--- src/rtl/ace_ccu_snoop_req_buf.sv ---
// ace_ccu_snoop_req_buf
// Round-robin arbiter that funnels NumInp AC snoop requests onto one AC
// output. Each issued snoop leaves a {sel, idx} record in a small control
// FIFO for the response-collect logic. The number of snoops in flight is
// capped at MaxTrans by a counter that snoop_done_i decrements.
//
// Ports:
//   clk_i, rst_i          clock, synchronous active-high reset
//   ac_valids_i/_readies_o per-input snoop handshake (readies one-hot0)
//   ac_chans_i, ac_sel_i  per-input payload and target select vector
//   ac_valid_o/ready_i    arbitrated snoop handshake, ac_chan_o payload
//   ctrl_valid_o/ready_i  control FIFO head handshake, ctrl_o = {sel, idx}
//   snoop_done_i          one-cycle pulse per fully retired snoop
//   outstanding_o         current number of snoops in flight
module ace_ccu_snoop_req_buf #(
  parameter int unsigned NumInp    = 2,
  parameter int unsigned NumOup    = 2,
  parameter type         ac_chan_t = logic,
  parameter int unsigned MaxTrans  = 4,
  parameter int unsigned CtrlDepth = 4,
  localparam int unsigned IdxW  = (NumInp > 1) ? $clog2(NumInp) : 1,
  localparam int unsigned CntW  = $clog2(MaxTrans + 1),
  localparam int unsigned CtrlW = NumOup + IdxW
) (
  input  logic                           clk_i,
  input  logic                           rst_i,
  input  logic [NumInp-1:0]              ac_valids_i,
  output logic [NumInp-1:0]              ac_readies_o,
  input  ac_chan_t [NumInp-1:0]          ac_chans_i,
  input  logic [NumInp-1:0][NumOup-1:0]  ac_sel_i,
  output logic                           ac_valid_o,
  input  logic                           ac_ready_i,
  output ac_chan_t                       ac_chan_o,
  output logic                           ctrl_valid_o,
  input  logic                           ctrl_ready_i,
  output logic [CtrlW-1:0]               ctrl_o,
  input  logic                           snoop_done_i,
  output logic [CntW-1:0]                outstanding_o
);

  localparam int unsigned PtrW  = (CtrlDepth > 1) ? $clog2(CtrlDepth) : 1;
  localparam int unsigned FcntW = $clog2(CtrlDepth + 1);

  typedef struct packed {
    logic [NumOup-1:0] sel;
    logic [IdxW-1:0]   idx;
  } ctrl_t;

  logic [IdxW-1:0]  rr_q, rr_d;
  logic             lock_q, lock_d;
  logic [IdxW-1:0]  lock_idx_q, lock_idx_d;
  logic [CntW-1:0]  out_q, out_d;
  logic [PtrW-1:0]  wr_ptr_q, wr_ptr_d, rd_ptr_q, rd_ptr_d;
  logic [FcntW-1:0] fcnt_q, fcnt_d;
  ctrl_t            mem_q [CtrlDepth];

  logic [IdxW-1:0]  cand;
  logic [IdxW-1:0]  arb_idx, gnt_idx;
  logic             arb_found, arb_valid;
  logic             can_issue, fifo_full, accept, push, pop;
  ctrl_t            push_rec;

  // Search upward from the round-robin pointer, wrapping at NumInp.
  always_comb begin
    arb_found = 1'b0;
    arb_idx   = '0;
    cand      = '0;
    for (int k = 0; k < int'(NumInp); k++) begin
      cand = IdxW'((int'(rr_q) + k) % int'(NumInp));
      if (!arb_found && ac_valids_i[cand]) begin
        arb_found = 1'b1;
        arb_idx   = cand;
      end
    end
  end

  // A presented-but-unaccepted grant is frozen so payload and record stay put.
  assign gnt_idx   = lock_q ? lock_idx_q : arb_idx;
  assign arb_valid = lock_q | arb_found;
  assign fifo_full = (fcnt_q == FcntW'(CtrlDepth));
  assign can_issue = (out_q < CntW'(MaxTrans)) && !fifo_full;
  // Gated by reset so no handshake can complete in a reset cycle.
  assign ac_valid_o = arb_valid && can_issue && !rst_i;
  assign ac_chan_o  = ac_chans_i[gnt_idx];
  assign accept     = ac_valid_o && ac_ready_i;

  for (genvar gi = 0; gi < NumInp; gi++) begin : g_ready
    assign ac_readies_o[gi] = accept && (gnt_idx == IdxW'(gi));
  end

  assign push_rec.sel = ac_sel_i[gnt_idx];
  assign push_rec.idx = gnt_idx;
  assign push         = accept;
  assign pop          = ctrl_valid_o && ctrl_ready_i;
  assign ctrl_valid_o = (fcnt_q != '0);
  assign ctrl_o       = mem_q[rd_ptr_q];
  assign outstanding_o = out_q;

  always_comb begin
    rr_d       = rr_q;
    lock_d     = lock_q;
    lock_idx_d = lock_idx_q;
    out_d      = out_q;
    wr_ptr_d   = wr_ptr_q;
    rd_ptr_d   = rd_ptr_q;
    fcnt_d     = fcnt_q;

    if (accept) begin
      rr_d   = (gnt_idx == IdxW'(NumInp - 1)) ? '0 : gnt_idx + IdxW'(1);
      lock_d = 1'b0;
    end else if (ac_valid_o) begin
      lock_d     = 1'b1;
      lock_idx_d = gnt_idx;
    end

    // A done with nothing outstanding is illegal; it is ignored (saturate).
    unique case ({accept, snoop_done_i})
      2'b10:   out_d = out_q + CntW'(1);
      2'b01:   if (out_q != '0) out_d = out_q - CntW'(1);
      default: out_d = out_q;
    endcase

    if (push) wr_ptr_d = (wr_ptr_q == PtrW'(CtrlDepth - 1)) ? '0 : wr_ptr_q + PtrW'(1);
    if (pop)  rd_ptr_d = (rd_ptr_q == PtrW'(CtrlDepth - 1)) ? '0 : rd_ptr_q + PtrW'(1);

    unique case ({push, pop})
      2'b10:   fcnt_d = fcnt_q + FcntW'(1);
      2'b01:   fcnt_d = fcnt_q - FcntW'(1);
      default: fcnt_d = fcnt_q;
    endcase
  end

  always_ff @(posedge clk_i) begin
    if (rst_i) begin
      rr_q       <= '0;
      lock_q     <= 1'b0;
      lock_idx_q <= '0;
      out_q      <= '0;
      wr_ptr_q   <= '0;
      rd_ptr_q   <= '0;
      fcnt_q     <= '0;
    end else begin
      rr_q       <= rr_d;
      lock_q     <= lock_d;
      lock_idx_q <= lock_idx_d;
      out_q      <= out_d;
      wr_ptr_q   <= wr_ptr_d;
      rd_ptr_q   <= rd_ptr_d;
      fcnt_q     <= fcnt_d;
    end
  end

  // Storage carries no reset; occupancy alone decides what is valid.
  always_ff @(posedge clk_i) begin
    if (push) mem_q[wr_ptr_q] <= push_rec;
  end

`ifndef SYNTHESIS
  a_readies_onehot0: assert property (@(posedge clk_i) disable iff (rst_i)
    $onehot0(ac_readies_o));
  a_chan_stable: assert property (@(posedge clk_i) disable iff (rst_i)
    (ac_valid_o && !ac_ready_i) |=> (ac_valid_o && $stable(ac_chan_o)));
  a_out_bound: assert property (@(posedge clk_i) disable iff (rst_i)
    out_q <= CntW'(MaxTrans));
  a_no_withdraw: assert property (@(posedge clk_i) disable iff (rst_i)
    lock_q |-> ac_valids_i[lock_idx_q]);
  a_done_legal: assert property (@(posedge clk_i) disable iff (rst_i)
    snoop_done_i |-> (out_q != '0));
`endif

endmodule
--- config.mk ---
export PLATFORM = asap7
export DESIGN_NAME = ace_ccu_snoop_req_buf
export DESIGN_NICKNAME = d
export VERILOG_FILES = /design/src/rtl/ace_ccu_snoop_req_buf.sv
export SDC_FILE = /design/constraint.sdc
export NUM_CORES = 1
export LEC_CHECK = 0
export BUFFER_PORTS_ARGS = -buffer_cell BUFx2_ASAP7_75t_R
export CAP_MARGIN = 20
export CORE_ASPECT_RATIO = 0.9
export CORE_MARGIN = 1
export CORE_UTILIZATION = 50
export CORNER = TC
export CTS_CLUSTER_DIAMETER = 50
export DETAILED_ROUTE_END_ITERATION = 8
export PLACE_DENSITY = 0.72
export SLEW_MARGIN = 10
export SYNTH_ARGS = -nofsm -noshare
export SYNTH_HDL_FRONTEND = slang
export SYNTH_SLANG_ARGS = --single-unit
--- constraint.sdc ---
# times in ps, capacitances in fF
create_clock -name clk_i -period 270 [get_ports clk_i]
set_clock_uncertainty 20 [all_clocks]
set_input_delay 54 -clock clk_i [delete_from_list [all_inputs] [get_ports clk_i]]
set_output_delay 54 -clock clk_i [all_outputs]
set_load 2 [all_outputs]
[Word level (Yosys, flattened, before mapping)]
Memories as Yosys holds them, arrays and structs flattened. A register that Yosys moved wholly into a read port is not among the register bits.
Cells that the tools add are included.
Storage, ports and cells
  output and inout port bits: 11
  register bits after elaboration: 13
  ROM bits: 0
  bits in latches: 0
  logic and storage cells: 72
  memory bits (writable): 12
  memories kept: 1
Memory list
  mem_q: words 4, width 3, read ports 1, clocked after Yosys merged registers in 1, write ports 1, RTL line 55  | ctrl_t mem_q [CtrlDepth];
Operators by class
  bitwise logic cells: 3
  mux-type cells: 23
  shifts and indexed selects: 0
  $add $sub $neg: 8
  reduce and logical (&&, ||, !) cells: 18
  equality and inequality tests: 8
  divide/modulo/power cells: 0
  $mul: 0
  magnitude comparators: 4
Operators with widths (number)
  two-way mux 1 bit: 14
  two-way mux 2 bit: 6
  case mux 3 bit (2 select lines): 2
  == test 2 bit, second input constant: 4
  logical AND 1 bit: 8
  adder 3 x 1 -> 3 bit, second input constant: 2
  less-than comparator 1 x 2 -> 1 bit, second input constant: 3
  nonzero test 3 bit: 2
  subtractor 3 x 1 -> 3 bit, second input constant: 2
  adder 2 x 1 -> 2 bit, second input constant: 2
  == test 2 x 1 -> 1 bit, second input constant: 2
  AND reduction 2 bit: 2
  nonzero test 2 bit: 2
  == test 3 bit, second input constant: 1
  logical NOT 1 bit: 3
  less-than comparator 3 bit, second input constant: 1
  two-way mux 3 bit: 1
  adder 1 bit, second input constant: 2
  != test 2 bit, second input constant: 1
  inverter 1 bit: 2
  OR reduction 2 bit: 1
  bitwise OR 1 bit: 1

[Longest topological paths before layout]
Gate-level depths: netlist (run 1).
  depth in word-level cells: 13
  gate-level depth with buffers: 6
  gate-level depth less buffers: 5

[Worst setup path after synthesis (run 1)]
Ideal clock, no wire load.
  kind: reg-to-reg
  start: reg fcnt_q[0]
  end: reg out_q[1] (netlist: outstanding_o[1])
  cell stages (with the launch flop): 6
  period minus slack after synthesis: 285.0 ps
  arrival: 258.2 ps
  path slack: -15.0 ps
  data required time: 243.2 ps
  path through: DFFHQNx1 > AND2x4 > AOI211x1 > AND5x1 > OA33x2 > OA211x2
On the way
  cells in the longest elaborated chain, start to end: 9
RTL lines
  start, declared: RTL line 54  | logic [FcntW-1:0] fcnt_q, fcnt_d;
  start signal, assigned: RTL line 149  | fcnt_q <= fcnt_d;
  == test 3 bit *: RTL line 80  | assign fifo_full = (fcnt_q == FcntW'(CtrlDepth));
  logical NOT 1 bit *: RTL line 81  | assign can_issue = (out_q < CntW'(MaxTrans)) && !fifo_full;
  logical AND 1 bit *: RTL line 81
  logical AND 1 bit * (2 in a row): RTL line 83  | assign ac_valid_o = arb_valid && can_issue && !rst_i;
  logical AND 1 bit *: RTL line 85  | assign accept = ac_valid_o && ac_ready_i;
  == test 2 x 1 -> 1 bit / == test 2 bit (equally long branches): RTL line 117  | unique case ({accept, snoop_done_i})
  != test 2 bit (no source line) / nonzero test 2 bit (equally long branches)
  AND reduction 2 bit (no source line)
  end signal, assigned: RTL line 146  | out_q <= out_d;
  end, declared: RTL line 52  | logic [CntW-1:0] out_q, out_d;
Mark *: on every way between the ends. The rest lies on a longest branch, timed or not.
A chain may end at the register's enable or synchronous reset.

[Worst setup path after layout (run 1)]
  start: reg fcnt_q[0]
  end: out ac_readies_o[1]
On the way
  cells in the longest elaborated chain, start to end: 7
RTL lines
  == test 3 bit: RTL line 80
  logical NOT 1 bit: RTL line 81
  logical AND 1 bit: RTL line 81
  logical AND 1 bit (2 in a row): RTL line 83
  logical AND 1 bit: RTL line 85
  logical AND 1 bit: RTL line 88  | assign ac_readies_o[gi] = accept && (gnt_idx == IdxW'(gi));
  end, declared: RTL line 28  | output logic [NumInp-1:0] ac_readies_o,
No other way between the ends.

==> flow_summary_export.csv, run 1 <==
group,metric,value,unit
run_status,status,"finished with violations",
run_status,violations,"negative setup slack",
worst_setup_path,path_delay_family,"flip-flops",
synth,syn_inst,171,
sta,worst_pin_slew,68.4,ps
final_layout,fillers,212,
final_layout,drive_above_1_share,44.9,%
synth,yosysSeqAreaShare,36.7,%
clock_network,clk_latency,52,ps
sta,hold_slack,5.29,ps
floorplan,rows,22,
placed_design,dpl-instance-area,25.7,sq um
power,ir_drop,4360,uV
sta,finalCritPeriodShare,120,%
clock_network,cts-buffers-inserted,3,
clock_network,clk_pin_slew_worst_paths,46,ps
worst_setup_path,crit_type,"reg2out",
placed_design,post-dp-hpwl,305,um
sta,relSlewSlack,78.6,%
synth,avgSynthCellArea,0.126,sq um
sta,timing.fmax,3.09,GHz
worst_setup_path,path_cells,"AND2x4, AOI211x1, BUFx3, AND3x1, BUFx3",
final_layout,multi_input_area,12.2,sq um
clock_network,root_buffer,"BUFx2",
placed_design,io_buffers,23,
route,drc,0,
route,routed_via_density,6.08,
worst_setup_path,endpoint_kind,"primary output",
synth,yosys.area_share.simple,25.9,%
sta,min_period,323,ps
floorplan,chipHeight,8.22,um
floorplan,start_util,52.7,%
worst_setup_path,cp_common_cell,"BUFx3",
route,routedWlPerCell,1.46,um
synth,synth-compound-area-share,26.1,%
synth,netlist_top_cells_area,"DFFHQNx1 (37%), NAND2x1 (6.9%), NOR2x1 (5.7%)",
route,ant_nets,0,
power,leakage,0.0252,uW
clock_network,ctsHoldBuffers,0,
final_layout,final_common_cell,"BUFx3",
route,drt-initial-drc-count,28,
clock_network,cts_max_level,1,
synth,synth_comb_area_leader,"compound AO/OA/AOI/OAI gates",
floorplan,core,40.7,sq um
power,p_total,392,uW
placed_design,place.gp.congestion,0.487,
worst_setup_path,critPathSlowestCell,"DFFHQNx1",
route,drt-total-wl,379,um
global_route,grt.total_usage,6.98,%
synth,ys_warn_count,1,
global_route,grt_pass1_vias,1540,
synth,synth.distinct_cells,32,
global_route,grt_start_max_net_pins,16,
global_route,grt_pass1_wl,656,um
worst_setup_path,slowest_delay,64,ps
worst_hold_path,hp-class,"in2reg",
global_route,overflow,0,
synth,synth.cell_area,21.5,sq um
clock_network,cts_tree,"built",
route,dr.pass1.iters,2,
sta,finalWorstSetupSlack,-53.4,ps
synth,ys_seq_elements,27,
synth,syn-num-nets,184,
synth,netlist.area_leader.share,36.7,%
final_layout,area_growth,26.5,%
power,p_per_area,14400,nW/um^2
sta,grt_setup_unrepaired,"true",
synth,synthAdderAreaFrac,0,%
run,cap_violations,0,
final_layout,fin_area,27.2,sq um
synth,synth-main-ff-cell,"DFFHQNx1",
synth,synth_area_leader_cell,"DFFHQNx1",
sta,setup_violations,8,
synth,synth-async-reset-ratio,0,%
worst_setup_path,crit_fanout,4,
synth,synth_xor_area_share,3.80,%
worst_setup_path,crit_buf_inv,2,
final_layout,antenna_cells_inserted,0,
floorplan,io-pin-count,24,
placed_design,dp_slack,-0.239,ps
clock_network,clk_path_buf_depth,2,
sta,hold_violations,0,
worst_setup_path,critPathArrivalTime,249,ps
worst_setup_path,required,196,ps
final_layout,fin_nets,230,
floorplan,die-area,73.2,sq um
worst_setup_path,cp-start-kind,"flop",
floorplan,chipWidth,8.91,um
route,vias,1580,
clock_network,numClockSinks,27,
final_layout,final_cell_mix,"BUFx3 (28), DFFHQNx1 (27), INVx1 (19)",
sta,drv_slew,0,
final_layout,regArea,7.87,sq um
-- layout make-up --
class,instances,area share [%]
Clock buffer,4,1.56
Inverter,24,4.18
Multi-Input combinational cell,113,44.8
Sequential cell,27,29.0
Timing Repair Buffer,48,15.7
Tap cell,44,4.72
-- state kept, by name (all words and copies together), names as in the netlist, named ones only --
| register | cells |
|---|---|
| fcnt_q | 3 |
| lock_idx_q | 1 |
| lock_q | 1 |
| mem_q | 12 |
| outstanding_o | 3 |
| rd_ptr_q | 2 |
| rr_q | 1 |
| wr_ptr_q | 2 |
-- metal layers --
metal / global-route usage, % / up-vias / wire length, um
M4: 2.85 / 11 / 33
M6: 0 / 0 / 0
M1: - / 660 / -
M7: 0 / - / 0
M5: 1.83 / 0 / 12
M2: 15.8 / 829 / 155
M3: 13.6 / 80 / 178
-- logic make-up (layout without fill, tap and decap cells) --
kind of cell,after synthesis,in the layout
buffers and inverters,31,76
flip-flops,27,27
AO/OA/AOI/OAI,48,48
AND/OR/NAND/NOR,60,60
XOR/XNOR,5,5
-- where the power goes --
part           total, uW  internal, uW  switching (uW)
combinational        157          89.1            68.2
sequential           172           156            15.8
clock               62.5          27.1            35.5
total                392           272             119
-- repair_timing --
| action | in CTS | in global routing |
|---|---|---|
| resized for setup | 18 | 3 |
| pin swaps | 6 | 5 |
| setup buffers | 3 | 3 |
| setup endpoints to repair | 12 | 16 |
-- cells in the mapped netlist (2+ instances only) --
library cell / count
OR2x2: 2
OA21x2: 10
AND4x1: 3
XNOR2x2: 3
OAI21x1: 5
AOI21x1: 6
NOR2x1: 14
AND3x1: 6
AND2x4: 2
AO21x1: 12
INVx2: 2
AND2x2: 9
OR4x1: 2
OA211x2: 7
OR3x1: 2
DFFHQNx1: 27
AOI211x1: 2
INVx1: 21
NAND2x1: 17
BUFx2: 7
-- through the flow --
stage               util (%)  setup TNS [ps]  std cells
floorplan                  -           -24.9        171
global placement        63.2               0        251
detailed placement      63.2          -0.239        251
CTS                     65.8            -297        258
global route            66.7            -392        260
finish                  66.7            -282        260
-- final timing paths --
path                 endpoint  slack [ps]  cells after the start   startpoint
max           ac_readies_o[1]         -53                      5    fcnt_q[0]
min               mem_q[2][2]           5                      3  ac_sel_i[3]
max reg2reg  outstanding_o[0]        -0.7                      7    fcnt_q[0]
min reg2reg       mem_q[3][1]          44                      2  mem_q[3][1]
-- tightest hold or removal path: stages --
cell and delay (ps):
BUFx2 17, AOI21x1 16, AOI21x1 11
(Power assumes the default switching activity.)
==> run 2, diff against run 1 <==
ABC_AREA = 1   (was unset)
PLACE_DENSITY = 0.7   (was 0.72)
clock period = 320 ps   (was 270 ps; I/O delays follow)
==> flow_summary_export.csv, run 2 <==
group,metric,value,unit
run_status,status,"finished with violations",
run_status,violations,"negative setup slack",
route,drt-total-wl,346,um
sta,setup_violations,3,
sta,setup_tns,-43.4,ps
synth,ys_warn_count,1,
final_layout,final_cell_mix,"DFFHQNx1 (26), BUFx2 (21), INVx1 (19), NAND2x1 (19), BUFx3 (19)",
worst_setup_path,rr_startpoint,"fcnt_q[0]",
worst_setup_path,endpoint,"ac_chan_o",
worst_setup_path,critPathSlowestCell,"DFFHQNx1",
sta,hold_violations,0,
clock_network,numClockSinks,27,
worst_setup_path,crit_type,"reg2out",
placed_design,place.gp.congestion,0.505,
synth,netlist_top_cells_area,"DFFHQNx1 (37%), AOI21x1 (8.7%), NAND2x1 (7.8%)",
floorplan,chipWidth,8.89,um
global_route,grt_start_max_net_pins,17,
global_route,grt_pass1_wl,605,um
run,cap_violations,0,
floorplan,core,40.7,sq um
placed_design,dpl-instance-area,24.3,sq um
final_layout,final_common_cell,"DFFHQNx1",
power,leakage,0.0224,uW
sta,worst_pin_slew,91.7,ps
clock_network,clk_path_buf_depth,2,
worst_setup_path,crit_buf_inv,1,
route,routed_via_density,5.81,
final_layout,largest_reg_flops,12,
synth,syn_inst,172,
worst_setup_path,r2r_slack,15,ps
sta,drv_slew,0,
worst_setup_path,crit_fanout,5,
worst_setup_path,slowest_delay,64,ps
synth,synth-main-ff-cell,"DFFHQNx1",
clock_network,cts_tree,"built",
worst_setup_path,path_delay_family,"compound AO/OA/AOI/OAI gates",
sta,hold_slack,5.85,ps
placed_design,io_buffers,23,
synth,synth.distinct_cells,27,
global_route,overflow,0,
power,p_per_area,16400,nW/um^2
sta,finalCritPeriodShare,105,%
final_layout,drive_above_1_share,35.6,%
route,dr.pass1.iters,3,
floorplan,die-area,73.0,sq um
global_route,grt_pass1_vias,1477,
route,drt-initial-drc-count,38,
sta,timing.fmax,2.96,GHz
clock_network,clk_latency,53,ps
synth,synth_area_leader_cell,"DFFHQNx1",
clock_network,cts_max_level,1,
synth,ys_top_cells_by_count,"DFFHQNx1 (27), INVx1 (20), NAND2x1 (19)",
route,vias,1463,
final_layout,fin_area,25.8,sq um
clock_network,ctsHoldBuffers,0,
route,routedWlPerCell,1.37,um
synth,synth.cell_area,21.4,sq um
final_layout,regArea,7.89,sq um
placed_design,dp_cells,240,
worst_setup_path,startpoint,"lock_q",
synth,yosysSeqAreaShare,36.8,%
floorplan,start_util,52.5,%
final_layout,fin_cells,252,
synth,avgSynthCellArea,0.124,sq um
final_layout,multi_input_area,11.8,sq um
sta,grt_setup_unrepaired,"true",
final_layout,fin_nets,222,
floorplan,rows,22,
route,ant_nets,0,
synth,ys_seq_elements,27,
synth,synth.most_common_cell,"DFFHQNx1",
final_layout,fillers,239,
worst_setup_path,critPathArrivalTime,254,ps
floorplan,io-pin-count,24,
clock_network,cts-buffers-inserted,3,
placed_design,dp_slack,12.5,ps
worst_setup_path,reg2regPathDepth,8,
clock_network,root_buffer,"BUFx2",
synth,synth-async-reset-ratio,0,%
floorplan,chipHeight,8.21,um
sta,min_period,338,ps
worst_setup_path,endpoint_kind,"primary output",
worst_hold_path,hp-class,"in2reg",
final_layout,area_growth,20.4,%
route,drc,0,
final_layout,regMostFlops,"mem_q",
worst_setup_path,r2r-end,"outstanding_o[1]",
worst_setup_path,cp_num_cells,5,
synth,netlist.area_leader.share,36.8,%
worst_setup_path,cp-start-kind,"flop",
placed_design,post-dp-hpwl,270,um
final_layout,antenna_cells_inserted,0,
synth,syn-num-nets,185,
sta,relSlewSlack,71.4,%
clock_network,clk_pin_slew_worst_paths,49,ps
sta,finalWorstSetupSlack,-17.5,ps
worst_setup_path,required,236,ps
worst_setup_path,path_cells,"OA211x2, AO21x2, AND2x2, AO21x1, BUFx3",
global_route,grt.total_usage,6.30,%
power,ir_drop,4640,uV
[run 2: cell count changes after synthesis, moves of 3 or more]
cell     delta
AND4x1      -3
AOI21x1    +10
AO21x1      +6
BUFx6f      +3
BUFx2       -5
XNOR2x2     -3
NOR2x1      +3
NOR2x2      +3
OA211x2     -3
OA21x2      -5
[run 2: timing repair]
| item | in CTS | in global routing |
|---|---|---|
| pin swaps | 3 | 4 |
| resized for setup | 4 | 4 |
| endpoints found under the setup margin | 4 | 6 |
| setup buffers | 7 | 1 |
| hold endpoints to repair | 0 | 0 |
[run 2: worst min-delay path by stage]
stage                            end  depth (start not counted)   startpoint
CTS                 outstanding_o[0]                          2        rst_i
floorplan                mem_q[3][1]                          2  mem_q[3][1]
global route        outstanding_o[0]                          2        rst_i
global placement         mem_q[3][1]                          2  mem_q[3][1]
finish              outstanding_o[0]                          2        rst_i
detailed placement       mem_q[3][2]                          2  mem_q[3][2]
[run 2: cell type report]
| cell class | instances | share of cell area (%) |
|---|---|---|
| Multi-Input combinational cell | 117 | 46.0 |
| Sequential cell | 27 | 30.6 |
| Timing Repair Buffer | 37 | 11.5 |
| Tap cell | 44 | 4.98 |
| Inverter | 23 | 4.36 |
| Clock buffer | 4 | 2.55 |
[run 2: per-stage QoR]
stage,total power (uW),utilization [%]
2_1_floorplan,312,-
3_3_place_gp,342,59.6
3_5_place_dp,344,59.6
4_1_cts,422,62.9
5_1_grt,437,63.2
6_report,423,63.2
[run 2: where the power goes]
group          internal (uW)  switching, uW
logic                   90.4           92.5
registers                147           20.2
clock network           40.7           32.0
total                    278            145
[run 2: logic make-up after synthesis]
kind of cell / synth area share, %
flip-flops: 36.8
AND/OR/NAND/NOR: 30.2
buffers and inverters: 7.91
XOR/XNOR: 1.57
AO/OA/AOI/OAI: 23.5
[run 2: layer usage]
layer / global-route usage, % / routed length [um] / part of all wire, % / vias up
M1: - / - / - / 627
M2: 14.7 / 149 / 43 / 762
M3: 11.8 / 152 / 44 / 59
M4: 2.22 / 32 / 9.2 / 15
M5: 2.14 / 12 / 3.5 / 0
M6: 0 / 0 / 0 / 0
M7: 0 / 0 / 0 / -
==> run 3, diff against run 2 <==
SETUP_SLACK_MARGIN = 15.0   (was unset)
==> flow_summary_export.csv, run 3 (same netlist as run 2, synthesis figures left out) <==
group,metric,value,unit
route,routedWlPerCell,1.42,um
final_layout,drive_above_1_share,38.0,%
global_route,grt_start_max_net_pins,17,
route,vias,1497,
worst_setup_path,critPathSlowestCell,"DFFHQNx1",
clock_network,ctsHoldBuffers,0,
final_layout,regMostFlops,"mem_q",
clock_network,clk_pin_slew_worst_paths,49,ps
worst_setup_path,critPathArrivalTime,255,ps
worst_setup_path,slowest_delay,64,ps
placed_design,dpl-instance-area,24.3,sq um
power,p_per_area,16400,nW/um^2
sta,relSlewSlack,71.4,%
floorplan,core,40.7,sq um
sta,worst_pin_slew,91.4,ps
route,drt-total-wl,368,um
route,drc,0,
sta,min_period,339,ps
worst_setup_path,path_cells,"OA211x2, AO21x2, AND2x2, AO21x1, BUFx3",
clock_network,clk_latency,53,ps
floorplan,die-area,73.0,sq um
route,drt-initial-drc-count,24,
worst_hold_path,hp-class,"in2reg",
worst_setup_path,cp-start-kind,"flop",
worst_setup_path,path_delay_family,"compound AO/OA/AOI/OAI gates",
clock_network,cts-buffers-inserted,3,
floorplan,start_util,52.5,%
floorplan,rows,22,
final_layout,final_common_cell,"DFFHQNx1",
clock_network,cts_tree,"built",
placed_design,post-dp-hpwl,270,um
worst_setup_path,required,236,ps
worst_setup_path,crit_buf_inv,1,
final_layout,final_cell_mix,"DFFHQNx1 (26), BUFx3 (25), BUFx2 (20)",
power,leakage,0.0240,uW
final_layout,fin_area,26.8,sq um
global_route,overflow,0,
floorplan,chipWidth,8.89,um
worst_setup_path,endpoint_kind,"primary output",
sta,drv_slew,0,
placed_design,place.gp.congestion,0.505,
sta,timing.fmax,2.95,GHz
route,ant_nets,0,
clock_network,numClockSinks,27,
global_route,grt_pass1_wl,607,um
global_route,grt.total_usage,6.34,%
route,dr.pass1.iters,3,
clock_network,clk_path_buf_depth,2,
sta,grt_setup_unrepaired,"true",
sta,finalCritPeriodShare,106,%
clock_network,cts_max_level,1,
route,routed_via_density,5.76,
final_layout,largest_reg_flops,12,
sta,hold_violations,0,
final_layout,antenna_cells_inserted,0,
final_layout,post-route-util,65.7,%
run_status,violations,"negative setup slack",
run_status,status,"finished with violations",
power,ir_drop,4770,uV
final_layout,area_growth,25.2,%
global_route,grt_pass1_vias,1490,
run,cap_violations,0,
floorplan,io-pin-count,24,
worst_setup_path,crit_fanout,5,
final_layout,fin_nets,230,
floorplan,chipHeight,8.21,um
sta,finalWorstSetupSlack,-18.8,ps
sta,setup_violations,3,
worst_setup_path,crit_type,"reg2out",
placed_design,io_buffers,23,
clock_network,root_buffer,"BUFx2",
-- run 3: metrics by stage --
step / setup TNS, ps / setup slack (ps) / total power (uW) / cells / hold WS, ps
after floorplan: 0 / 31.3 / 312 / 172 / 43.6
after global placement: 0 / 14.0 / 342 / 240 / 45.6
after detailed placement: 0 / 12.5 / 344 / 240 / 45.2
after CTS: -48.9 / -18.0 / 427 / 253 / 5.52
after global routing: -63.1 / -24.0 / 452 / 260 / 6.31
final: -42.1 / -18.8 / 438 / 260 / 5.34
-- run 3: routing by layer --
metal / GRT usage, % / vias up / wire length, um / share of wire (%)
M7: 0 / - / 0 / 0
M1: - / 644 / - / -
M3: 12.0 / 55 / 170 / 46
M2: 14.7 / 782 / 158 / 43
M4: 2.22 / 16 / 28 / 7.6
M6: 0 / 0 / 0 / 0
M5: 2.14 / 0 / 11 / 3.0
-- run 3: power by group --
part           switching [uW]  internal, uW  total [uW]
clock                    32.4          40.7        73.1
combinational            96.0           101         197
sequential               20.8           147         168
-- run 3: what timing repair did --
action                                  4_1_cts  5_1_grt
pin swaps                                     7       11
setup buffers                                 9        8
endpoints found under the setup margin        7       11
gates resized for setup                       8        7
-- run 3: layout make-up --
cell class / instances / area, sq um
inverter: 23 / 1.12
sequential: 27 / 7.89
multi-input combinational: 117 / 12.0
tap: 44 / 1.28
fill: 238 / 14.0
clock buffer: 4 / 0.656
timing repair buffer: 45 / 3.86
-- run 3: path summary, 6_finish.rpt --
check,from,endpoint,slack (ps),cells past startpoint
worst max-delay path,lock_q,ac_chan_o,-19,5
worst min-delay path,rst_i,outstanding_o[0],5,2
worst min register to register,mem_q[3][2],mem_q[3][2],43,2
worst max register to register,fcnt_q[1],outstanding_o[1],17,10
-- run 3: worst register-to-register path: stages, from the launching register on --
cell and delay (ps):
DFFHQNx1 80, NAND2x2 17, OAI21x1 21, BUFx3 26, NOR2x2 13, BUFx6f 19
AOI21x1 19, BUFx3 23, XOR2x2 27, NOR2x1 10, OA21x2 23
